[config.mk]
export PLATFORM = ihp-sg13g2
export DESIGN_NAME = fifo_param
export DESIGN_NICKNAME = d
export VERILOG_FILES = /design/src/rtl/fifo_param.sv
export SDC_FILE = /design/constraint.sdc
export NUM_CORES = 1
export LEC_CHECK = 0
export BUFFER_PORTS_ARGS = -buffer_cell sg13g2_buf_2
export CORE_UTILIZATION = 40
export DETAILED_ROUTE_END_ITERATION = 7
export PLACE_DENSITY = 0.67
export SKIP_CTS_REPAIR_TIMING = 1
export SYNTH_ARGS = -nofsm -noshare
export SYNTH_HDL_FRONTEND = slang
export SYNTH_SLANG_ARGS = --single-unit
[constraint.sdc]
create_clock -name CLK -period 1.45 [get_ports CLK]
set_input_delay 0.29 -clock CLK [delete_from_list [all_inputs] [get_ports CLK]]
set_output_delay 0.29 -clock CLK [all_outputs]
set_load 0.1 [all_outputs]
[src/rtl/fifo_param.sv]
// Parametrised single-clock register FIFO with any depth >= 2, registered or
// first-word-fall-through read, occupancy/threshold flags, flush and sticky error flags.
module fifo_param #(
  parameter int WIDTH    = 32,
  parameter int DEPTH    = 5,
  parameter int W_CNT    = $clog2(DEPTH + 1),
  parameter int W_POS    = $clog2(DEPTH),
  parameter int FWFT     = 0,
  parameter int AF_LEVEL = DEPTH - 1,
  parameter int AE_LEVEL = 1
) (
  input  logic             CLK,
  input  logic             RST_X,
  input  logic             CLR,
  input  logic             ENQ,
  input  logic             DEQ,
  input  logic [WIDTH-1:0] DIN,
  output logic [WIDTH-1:0] DOUT,
  output logic             DOUT_VALID,
  output logic             EMPTY,
  output logic             FULL,
  output logic             ALMOST_EMPTY,
  output logic             ALMOST_FULL,
  output logic [W_CNT-1:0] CNT,
  output logic             OVF,
  output logic             UDF
);

  if ((AF_LEVEL > DEPTH) || (AE_LEVEL >= DEPTH) || (DEPTH < 2)) begin : g_param_err
    $error("fifo_param: illegal parameters DEPTH=%0d AF_LEVEL=%0d AE_LEVEL=%0d",
           DEPTH, AF_LEVEL, AE_LEVEL);
  end

  logic [WIDTH-1:0] mem_r [DEPTH];
  logic [W_POS-1:0] head_r;
  logic [W_POS-1:0] tail_r;
  logic [W_CNT-1:0] cnt_r;
  logic             ovf_r;
  logic             udf_r;
  logic             empty_s;
  logic             full_s;
  logic             enq_ok_s;
  logic             deq_ok_s;

  // Pointers wrap explicitly so non-power-of-2 depths work.
  function automatic logic [W_POS-1:0] ptr_inc(input logic [W_POS-1:0] ptr);
    if (ptr == W_POS'(DEPTH - 1)) begin
      ptr_inc = {W_POS{1'b0}};
    end else begin
      ptr_inc = ptr + W_POS'(1);
    end
  endfunction

  assign empty_s  = (cnt_r == {W_CNT{1'b0}});
  assign full_s   = (cnt_r == W_CNT'(DEPTH));
  // Flush swallows any request issued in the same cycle.
  assign enq_ok_s = ENQ && !full_s && !CLR;
  assign deq_ok_s = DEQ && !empty_s && !CLR;

  assign EMPTY        = empty_s;
  assign FULL         = full_s;
  assign ALMOST_EMPTY = (cnt_r <= W_CNT'(AE_LEVEL));
  assign ALMOST_FULL  = (cnt_r >= W_CNT'(AF_LEVEL));
  assign CNT          = cnt_r;
  assign OVF          = ovf_r;
  assign UDF          = udf_r;

  // Storage array: deliberately not reset.
  always_ff @(posedge CLK) begin
    if (enq_ok_s) begin
      mem_r[tail_r] <= DIN;
    end
  end

  // Pointers, occupancy and sticky error flags.
  always_ff @(posedge CLK or negedge RST_X) begin
    if (!RST_X) begin
      head_r <= {W_POS{1'b0}};
      tail_r <= {W_POS{1'b0}};
      cnt_r  <= {W_CNT{1'b0}};
      ovf_r  <= 1'b0;
      udf_r  <= 1'b0;
    end else if (CLR) begin
      head_r <= {W_POS{1'b0}};
      tail_r <= {W_POS{1'b0}};
      cnt_r  <= {W_CNT{1'b0}};
      ovf_r  <= 1'b0;
      udf_r  <= 1'b0;
    end else begin
      if (enq_ok_s) begin
        tail_r <= ptr_inc(tail_r);
      end
      if (deq_ok_s) begin
        head_r <= ptr_inc(head_r);
      end
      if (enq_ok_s && !deq_ok_s) begin
        cnt_r <= cnt_r + W_CNT'(1);
      end else if (!enq_ok_s && deq_ok_s) begin
        cnt_r <= cnt_r - W_CNT'(1);
      end
      if (ENQ && full_s) begin
        ovf_r <= 1'b1;
      end
      if (DEQ && empty_s) begin
        udf_r <= 1'b1;
      end
    end
  end

  if (FWFT != 0) begin : g_fwft
    // Head word is shown directly; forced to zero while empty so reset gives DOUT=0.
    assign DOUT       = empty_s ? {WIDTH{1'b0}} : mem_r[head_r];
    assign DOUT_VALID = !empty_s;
  end else begin : g_reg_read
    logic [WIDTH-1:0] dout_r;
    logic             dout_valid_r;

    // Registered read port: one-cycle latency, DOUT holds between reads.
    always_ff @(posedge CLK or negedge RST_X) begin
      if (!RST_X) begin
        dout_r       <= {WIDTH{1'b0}};
        dout_valid_r <= 1'b0;
      end else if (CLR) begin
        dout_valid_r <= 1'b0;
      end else if (deq_ok_s) begin
        dout_r       <= mem_r[head_r];
        dout_valid_r <= 1'b1;
      end else begin
        dout_valid_r <= 1'b0;
      end
    end

    assign DOUT       = dout_r;
    assign DOUT_VALID = dout_valid_r;
  end

endmodule

==> results of run 1 <==
-- worst max-delay path, delay by kind of cell, from the launching register on --
kind,cells,cell delay [ns]
buf+inv,1,0.28
flops,1,0.21
simple gates,1,0.22
-- report_power, final --
part	switching [mW]	internal, mW	total, mW
clock network	1.60	3.05	4.65
registers	0.455	9.35	9.80
logic	1.69	1.18	2.88
total	3.75	13.6	17.3
-- how the worst min path moves through the flow --
stage,slack (ns),cells past startpoint,startpoint,to
after detailed placement,0.28,2,UDF,UDF
after CTS,0.18,2,DEQ,CNT[0]
final,0.20,2,DEQ,CNT[0]
after global routing,0.18,2,DEQ,CNT[0]
after floorplan,0.30,1,mem_r[1][10],mem_r[1][10]
after global placement,0.27,2,OVF,OVF
-- kinds of logic after synthesis --
| kind of cell | count (synthesis) |
|---|---|
| flops | 204 |
| mux | 194 |
| simple gates | 109 |
| compound gates | 80 |
| buf+inv | 54 |
| xor+xnor | 2 |
| other cells | 1 |
-- cells in the final DEF (no fill, tap or decap) --
| cell | n |
|---|---|
| dfrbpq_1 | 201 |
| mux2_1 | 160 |
| tiehi | 160 |
| buf_2 | 97 |
| a21oi_1 | 73 |
| nor2b_1 | 37 |
| buf_1 | 34 |
| mux4_1 | 32 |
| buf_16 | 28 |
| nor2_1 | 22 |
| nor2_2 | 21 |
| buf_8 | 16 |
| buf_4 | 8 |
| inv_1 | 7 |
| and2_1 | 4 |
| o21ai_1 | 4 |
| dfrbpq_2 | 3 |
| nand3b_1 | 3 |
| nor3_2 | 3 |
| nand2b_1 | 3 |
| nand2_1 | 3 |
| nor3_1 | 3 |
| and3_1 | 2 |
| nand2_2 | 2 |
| nand3_1 | 2 |
| mux2_2 | 2 |
| or2_1 | 2 |
| a22oi_1 | 2 |
| nor2b_2 | 1 |
| xor2_1 | 1 |
| a221oi_1 | 1 |
| xnor2_1 | 1 |
| nor4_1 | 1 |
| inv_4 | 1 |
-- routing by layer --
layer	vias up	global-route usage, %	share of wire, %
Metal1	2932	-	-
Metal2	2300	14.4	53
Metal3	21	10.4	47
Metal4	0	0	0.28
Metal5	-	0	0
-- flip-flops by register name, summed over array words and instances, names as in the netlist --
register / count
mem_r: 160
DOUT: 32
CNT: 3
head_r: 3
tail_r: 3
DOUT_VALID: 1
OVF: 1
UDF: 1
-- metrics by stage --
step	util, %	setup WS [ns]	instance area (sq um)
after floorplan	-	-0.147	17800
after global placement	45.9	0.134	18600
after detailed placement	45.9	0.118	18600
after CTS	49.4	0.0451	20000
after global routing	49.4	0.0540	20100
final	49.4	0.147	20100
-- area by class of cell --
cell class                      instances  area share [%]
Sequential cell                       204            49.9
Multi-Input combinational cell        385            29.7
Timing Repair Buffer                  150            7.49
Clock buffer                           33            6.92
Tie cell                              160            5.79
Inverter                                7           0.190
Clock inverter                          1          0.0543
==> flow_metrics.py, run 1 <==
metrics = {
    "yosys": {
        "synth-compound-area-share_pct": 4.46,
        "synth-xor-area-share_pct": 0.176,
        "ys_types": 32,
        "synth_top_area_cell": "dfrbpq_1",
        "synth_comb_area_leader": "multiplexers",
        "ys_seq_area_share_pct": 60.7,
        "ys_top_cells_by_area": "dfrbpq_1 61%, mux2_1 18%, mux4_1 7.4%",
        "syn_inst": 644,
        "synth-seq-cells": 204,
        "ys_warn_count": 1,
        "synth-simple-area-share_pct": 5.78,
        "muxShareOfSynthArea_pct": 25.3,
        "synth_top_area_share_pct": 60.7,
        "avgSynthCellArea_sq_um": 25.6,
        "ys.flop_type": "dfrbpq_1",
        "yosysMostFrequentCell": "dfrbpq_1",
        "synth_common_cells": "204 x dfrbpq_1, 160 x mux2_1, 73 x a21oi_1",
        "synthesis.area_sq_um": 16500,
    },
    "placed_design": {
        "hpwlAfterDp_microns": 19800,
        "place_congestion": 0.485,
        "portBuffers": 78,
        "place_inst": 905,
    },
    "drt": {
        "wl_metal3_microns": 12400,
        "drtIter0Drc": 144,
        "ant_nets": 0,
        "dr_wl_metal4_microns": 74,
        "wl_metal2_microns": 14000,
        "wl_per_cell_microns": 28.2,
        "via_per_inst": 5.59,
        "dr.pass1.iters": 4,
        "routed_wl_microns": 26500,
        "post-route-drc-count": 0,
        "dr_total_vias": 5253,
    },
    "critical_path": {
        "critPathKind": "flop to output pin",
        "crit_path_max_fanout": 6,
        "critPathLaunchType": "flop",
        "worstPathRequired_ns": 1.16,
        "timing.rr.end": "mem_r[2][16]",
        "worst_setup_path_end_kind": "output pin",
        "crit_end": "EMPTY",
        "crit_arrival_ns": 1.01,
        "reg2reg_setup_slack_ns": 0.20,
        "cp_slowest_cell": "buf_2",
        "cp_slowest_stage_delay_ns": 0.28,
        "critPathLaunch": "CNT[0]",
        "crit-reg2reg-launch": "CNT[0]",
        "crit_chain": "nor3_2, buf_2",
        "worstRegToRegCells": 7,
    },
    "power": {
        "finalPower_mw": 17.3,
        "p_leak_nw": 1430,
        "ir_drop_v": 0.0106,
        "power.density_nw_per_um2": 864,
    },
    "sta": {
        "hold_violations": 0,
        "finalSetupViolCount": 0,
        "finalMaxSlewViolations": 0,
        "fin_crit_sh_pct": 89.8,
        "slew-limit-headroom_pct": 89.4,
        "drv_fanout": 0,
        "setup_tns_ns": 0,
        "layout_min_cycle_time_ns": 1.30,
        "fmax_mhz": 768,
        "tightest_slew_ns": 0.267,
        "finClkSkew_ns": 0.00664,
        "hold_slack_ns": 0.198,
        "rsz0062_at_grt": "no",
    },
    "hold_path": {
        "hold_path.class": "input pin to flop",
    },
    "die": {
        "ios": 79,
        "die_w_microns": 238,
        "fp.dieH_microns": 238,
        "dieArea_sq_um": 56600,
        "core-area_sq_um": 40600,
        "start_util_pct": 40.6,
        "nWellTaps": 0,
        "rows": 53,
    },
    "finish": {
        "stdcell_count": 940,
        "antenna_cells": 0,
        "fillers": 2172,
        "drive_gt1_share_pct": 19.4,
        "area_delta_synth_final_pct": 21.8,
        "multi_input_area_sq_um": 5960,
        "seqCellArea_sq_um": 10000,
        "nets": 976,
    },
    "clock_tree": {
        "clock_latency_ns": 0.30,
        "cts_tree": "built",
        "cts_buffer_depth": 3,
        "cts_buffers": 31,
        "htreeDepth": 2,
        "cts-root-buf": "buf_8",
        "numClockSinks": 204,
        "path_clk_slew_ns": 0.03,
    },
    "grt": {
        "globalRouteOverflowTotal": 0,
        "grt_pass1_wl_microns": 40700,
        "grt_usage_pct": 6.11,
        "antenna_found_initial": 0,
        "grt_pass1_vias": 5802,
        "grt_max_degree": 9,
    },
    "outcome": {
        "run_status": "finished, final reports clean",
    },
    "run": {
        "max_cap_viol_count": 0,
    },
}
Note: power is estimated with default switching activity, not from simulation.
==> run 2, diff against run 1 <==
--- a/config.mk
+++ b/config.mk
@@ -6,9 +6,10 @@
 export NUM_CORES = 1
 export LEC_CHECK = 0
 export BUFFER_PORTS_ARGS = -buffer_cell sg13g2_buf_2
-export CORE_UTILIZATION = 40
+export CORE_ASPECT_RATIO = 0.7
+export CORE_UTILIZATION = 59
 export DETAILED_ROUTE_END_ITERATION = 7
-export PLACE_DENSITY = 0.67
+export PLACE_DENSITY = 0.9
 export SKIP_CTS_REPAIR_TIMING = 1
 export SYNTH_ARGS = -nofsm -noshare
 export SYNTH_HDL_FRONTEND = slang
==> run 2 against run 1 <==
First-iteration DRC count is 35% higher. Critical path depth increased by 1. Via count rose by 6.1%. Setup slack got worse by 0.032 ns. Power increased by 0.62%. Fmax down 2.4%. Die area shrank 28%. Register-to-register slack worse by 0.02 ns. Count of clock-buffer cells in the layout stayed put. Largest cell class unchanged.
==> flow_metrics.py, run 2 (synthesis gave the netlist of run 1 again) <==
metrics = {
    "sta": {
        "fin_crit_sh_pct": 92.1,
        "rsz0062_at_grt": "no",
        "slew-limit-headroom_pct": 88.0,
        "drv_fanout": 0,
        "tightest_slew_ns": 0.301,
        "hold_violations": 0,
        "finalSetupViolCount": 0,
        "layout_min_cycle_time_ns": 1.33,
        "hold_slack_ns": 0.174,
        "finClkSkew_ns": 0.00870,
        "fmax_mhz": 749,
        "finalMaxSlewViolations": 0,
    },
    "die": {
        "fp.dieH_microns": 175,
        "ios": 79,
        "core-area_sq_um": 27100,
        "start_util_pct": 60.7,
        "dieArea_sq_um": 41000,
        "rows": 36,
        "nWellTaps": 0,
        "die_w_microns": 235,
    },
    "critical_path": {
        "critPathLaunch": "CNT[1]",
        "cp_slowest_stage_delay_ns": 0.26,
        "crit_buf_inv": 2,
        "crit-reg2reg-launch": "CNT[1]",
        "crit_path_max_fanout": 8,
        "worst_setup_path_end_kind": "output pin",
        "crit_arrival_ns": 1.04,
        "critPathKind": "flop to output pin",
        "crit_family": "buffers and inverters",
        "cp_slowest_cell": "buf_2",
        "worstRegToRegCells": 8,
        "worstPathRequired_ns": 1.16,
        "crit_chain": "buf_1, nor2_1, buf_2",
        "critPathLaunchType": "flop",
        "timing.rr.end": "mem_r[1][4]",
        "reg2reg_setup_slack_ns": 0.18,
    },
    "grt": {
        "grt_pass1_vias": 6125,
        "grt_pass1_wl_microns": 44000,
        "antenna_found_initial": 0,
        "globalRouteOverflowTotal": 0,
        "grt_max_degree": 9,
        "grt_usage_pct": 9.15,
    },
    "outcome": {
        "run_status": "finished, final reports clean",
    },
    "finish": {
        "fin_area_sq_um": 20000,
        "antenna_cells": 0,
        "drive_gt1_share_pct": 18.9,
        "largest_reg_flops": 160,
        "final_common_cell": "dfrbpq_1",
        "finish.utilization_pct": 73.9,
        "stdcell_count": 946,
        "final_cell_mix": "201 x dfrbpq_1, 160 x mux2_1, 160 x tiehi",
        "fillers": 1011,
        "area_delta_synth_final_pct": 21.7,
        "nets": 982,
        "regMostFlops": "mem_r",
    },
    "clock_tree": {
        "clock_latency_ns": 0.29,
        "htreeDepth": 2,
        "cts_tree": "built",
        "cts-root-buf": "buf_8",
        "cts_buffers": 31,
        "numClockSinks": 204,
        "cts_buffer_depth": 3,
        "path_clk_slew_ns": 0.03,
    },
    "placed_design": {
        "place_congestion": 0.482,
        "place_inst": 910,
        "portBuffers": 78,
        "hpwlAfterDp_microns": 20200,
        "place_area_sq_um": 18600,
    },
    "drt": {
        "dr.pass1.iters": 5,
        "post-route-drc-count": 0,
        "wl_metal2_microns": 15500,
        "wl_per_cell_microns": 30.1,
        "wl_metal3_microns": 12500,
        "dr_wl_metal4_microns": 456,
        "routed_wl_microns": 28400,
        "drtIter0Drc": 195,
        "via_per_inst": 5.89,
        "dr_total_vias": 5573,
        "ant_nets": 0,
    },
    "hold_path": {
        "hold-path-endpoint": "OVF",
        "whs_path_depth": 2,
        "hold_start": "CLR",
        "hold_path.class": "input pin to flop",
    },
    "power": {
        "power.density_nw_per_um2": 870,
        "finalPower_mw": 17.4,
        "p_leak_nw": 609,
        "ir_drop_v": 0.0148,
    },
    "run": {
        "max_cap_viol_count": 0,
    },
}
[run 2: final cells by class]
| type | count | area (sq um) | share of cell area (%) |
|---|---|---|---|
| tie cells | 160 | 1160 | 5.80 |
| inverters | 7 | 38.1 | 0.190 |
| repair buffers | 156 | 1480 | 7.40 |
| flip-flops and latches | 204 | 10000 | 49.9 |
| multi-input cells | 385 | 5960 | 29.7 |
| clock inverters | 1 | 10.9 | 0.0543 |
| clock buffers | 33 | 1390 | 6.93 |
[run 2: how the worst max path moves through the flow]
stage | end | slack, ns | cells after the start
6_report | ALMOST_EMPTY | 0.12 | 3
5_1_grt | ALMOST_EMPTY | 0.04 | 3
4_1_cts | FULL | 0.04 | 4
3_5_place_dp | mem_r[0][0] | 0.13 | 6
3_3_place_gp | mem_r[0][15] | 0.14 | 6
2_1_floorplan | DOUT[10] | -0.15 | 7
[run 2: where the power goes]
group / internal, mW / switching (mW)
combinational: 1.18 / 1.74
sequential: 9.35 / 0.507
clock: 3.05 / 1.61
[run 2: routing by layer]
metal	part of all wire, %	GRT usage, %
Metal2	55	22.4
Metal3	44	14.8
Metal4	1.6	0.127
Metal5	0.0070	0
[run 2: stage by stage]
stage | setup WS (ns) | TNS [ns]
after floorplan | -0.147 | -4.88
after global placement | 0.139 | 0
after detailed placement | 0.131 | 0
after CTS | 0.0399 | 0
after global routing | 0.0429 | 0
final | 0.115 | 0
==> run 3, diff against run 2 <==
--- a/config.mk
+++ b/config.mk
@@ -5,7 +5,7 @@
 export SDC_FILE = /design/constraint.sdc
 export NUM_CORES = 1
 export LEC_CHECK = 0
-export BUFFER_PORTS_ARGS = -buffer_cell sg13g2_buf_2
+export BUFFER_PORTS_ARGS = -buffer_cell sg13g2_buf_4
 export CORE_ASPECT_RATIO = 0.7
 export CORE_UTILIZATION = 59
 export DETAILED_ROUTE_END_ITERATION = 7
==> run 3 against run 2 <==
Sequential power barely moved. Clock skew rose by 0.0012 ns. Combinational power is 7% higher. Global-route usage about the same. Clock power hardly changed. Count of clock-buffer cells in the layout stayed put. Non-clock buffer count unchanged. Critical endpoint is now mem_r[2][20]. Critical path depth up 4. First-iteration DRC count up 47%. Sequential share of layout area fell by 1.3 points.
==> flow_metrics.py, run 3 (synthesis gave the netlist of run 1 again) <==
metrics = {
    "grt": {
        "grt_pass1_vias": 6226,
        "grt_pass1_wl_microns": 44300,
        "antenna_found_initial": 0,
        "globalRouteOverflowTotal": 0,
        "grt_max_degree": 9,
        "grt_usage_pct": 9.19,
    },
    "finish": {
        "area_delta_synth_final_pct": 25.0,
        "nets": 982,
        "fillers": 935,
        "drive_gt1_share_pct": 19.0,
        "regMostFlops": "mem_r",
        "largest_reg_flops": 160,
        "fin_area_sq_um": 20600,
        "final_cell_mix": "201 x dfrbpq_1, 160 x mux2_1, 160 x tiehi",
        "final_common_cell": "dfrbpq_1",
        "antenna_cells": 0,
        "finish.utilization_pct": 75.9,
    },
    "clock_tree": {
        "htreeDepth": 2,
        "numClockSinks": 204,
        "cts_tree": "built",
        "cts_buffer_depth": 3,
        "cts_buffers": 31,
        "cts-root-buf": "buf_8",
        "path_clk_slew_ns": 0.03,
        "clock_latency_ns": 0.30,
    },
    "critical_path": {
        "crit_buf_inv": 3,
        "cp_slowest_cell": "dfrbpq_2",
        "crit_arrival_ns": 1.48,
        "cp_slowest_stage_delay_ns": 0.22,
        "crit_family": "buffers and inverters",
        "worst_setup_path_end_kind": "flop",
        "critPathLaunchType": "flop",
        "crit_chain": "nand3b_1, buf_1, and3_1, nand3b_1, buf_4, buf_1, mux2_1",
        "crit_path_max_fanout": 7,
        "worstPathRequired_ns": 1.62,
        "critPathKind": "flop to flop",
    },
    "die": {
        "nWellTaps": 0,
        "rows": 36,
        "start_util_pct": 60.7,
        "dieArea_sq_um": 41000,
        "die_w_microns": 235,
        "core-area_sq_um": 27100,
        "fp.dieH_microns": 175,
        "ios": 79,
    },
    "drt": {
        "wl_per_cell_microns": 30.1,
        "ant_nets": 0,
        "via_per_inst": 5.96,
        "routed_wl_microns": 28500,
        "drtIter0Drc": 287,
        "dr_total_vias": 5640,
        "post-route-drc-count": 0,
        "dr.pass1.iters": 4,
    },
    "placed_design": {
        "place_congestion": 0.483,
        "place_area_sq_um": 19200,
        "hpwlAfterDp_microns": 20800,
        "portBuffers": 78,
    },
    "sta": {
        "setup_tns_ns": 0,
        "layout_min_cycle_time_ns": 1.31,
        "finalMaxSlewViolations": 0,
        "fin_crit_sh_pct": 90.3,
        "drv_fanout": 0,
        "rsz0062_at_grt": "no",
        "tightest_slew_ns": 0.315,
        "fmax_mhz": 763,
        "slew-limit-headroom_pct": 87.4,
        "finalSetupViolCount": 0,
        "finClkSkew_ns": 0.00988,
        "hold_violations": 0,
    },
    "power": {
        "p_leak_nw": 597,
        "finalPower_mw": 17.6,
        "ir_drop_v": 0.00976,
        "power.density_nw_per_um2": 857,
    },
    "hold_path": {
        "hold_path.class": "input pin to flop",
    },
    "run": {
        "max_cap_viol_count": 0,
    },
    "outcome": {
        "run_status": "finished, final reports clean",
    },
}
## run 3: changes by cell type in the layout (fill, tap and decap cells not counted)
cell   change
buf_1      -1
buf_2     -86
buf_4     +79
buf_8      +8
## run 3: path summary, 6_finish.rpt
| path | from | to | cells past startpoint | slack [ns] |
|---|---|---|---|---|
| hold reg to reg | UDF | UDF | 2 | 0.29 |
| hold / removal | CLR | CNT[1] | 2 | 0.14 |
| setup reg to reg | CNT[0] | mem_r[2][20] | 7 | 0.14 |
| max in group asynchronous | RST_X | DOUT[14] | 3 | 0.81 |
| min in group asynchronous | RST_X | DOUT[25] | 1 | 0.22 |
| setup / recovery | CNT[0] | mem_r[2][20] | 7 | 0.14 |
## run 3: area by class of cell
cell class	instances	area, sq um	share of cell area [%]
sequential	204	10000	48.6
timing repair buffer	156	2030	9.86
clock inverter	1	10.9	0.0529
multi-input combinational	385	5960	28.9
inverter	7	38.1	0.185
tie	160	1160	5.64
clock buffer	33	1390	6.74
## run 3: power breakdown
part / total [mW] / internal (mW) / switching [mW]
clock: 4.67 / 3.05 / 1.62
combinational: 3.11 / 1.35 / 1.76
sequential: 9.87 / 9.35 / 0.518
## run 3: stage by stage
| stage | cells | hold WS (ns) | setup WS (ns) |
|---|---|---|---|
| 4_1_cts | 945 | 0.129 | 0.0513 |
| 5_1_grt | 946 | 0.121 | 0.0373 |
| 3_5_place_dp | 911 | 0.284 | 0.0852 |
| 2_1_floorplan | 803 | 0.299 | -0.147 |
| 3_3_place_gp | 911 | 0.277 | 0.118 |
| 6_report | 946 | 0.141 | 0.140 |
## run 3: layer usage
layer / GRT usage [%] / routed length, microns / vias up
Metal1: - / - / 2945
Metal2: 22.4 / 15100 / 2604
Metal3: 15.0 / 12700 / 91
Metal4: 0 / 654 / 0
Metal5: 0 / 0 / -
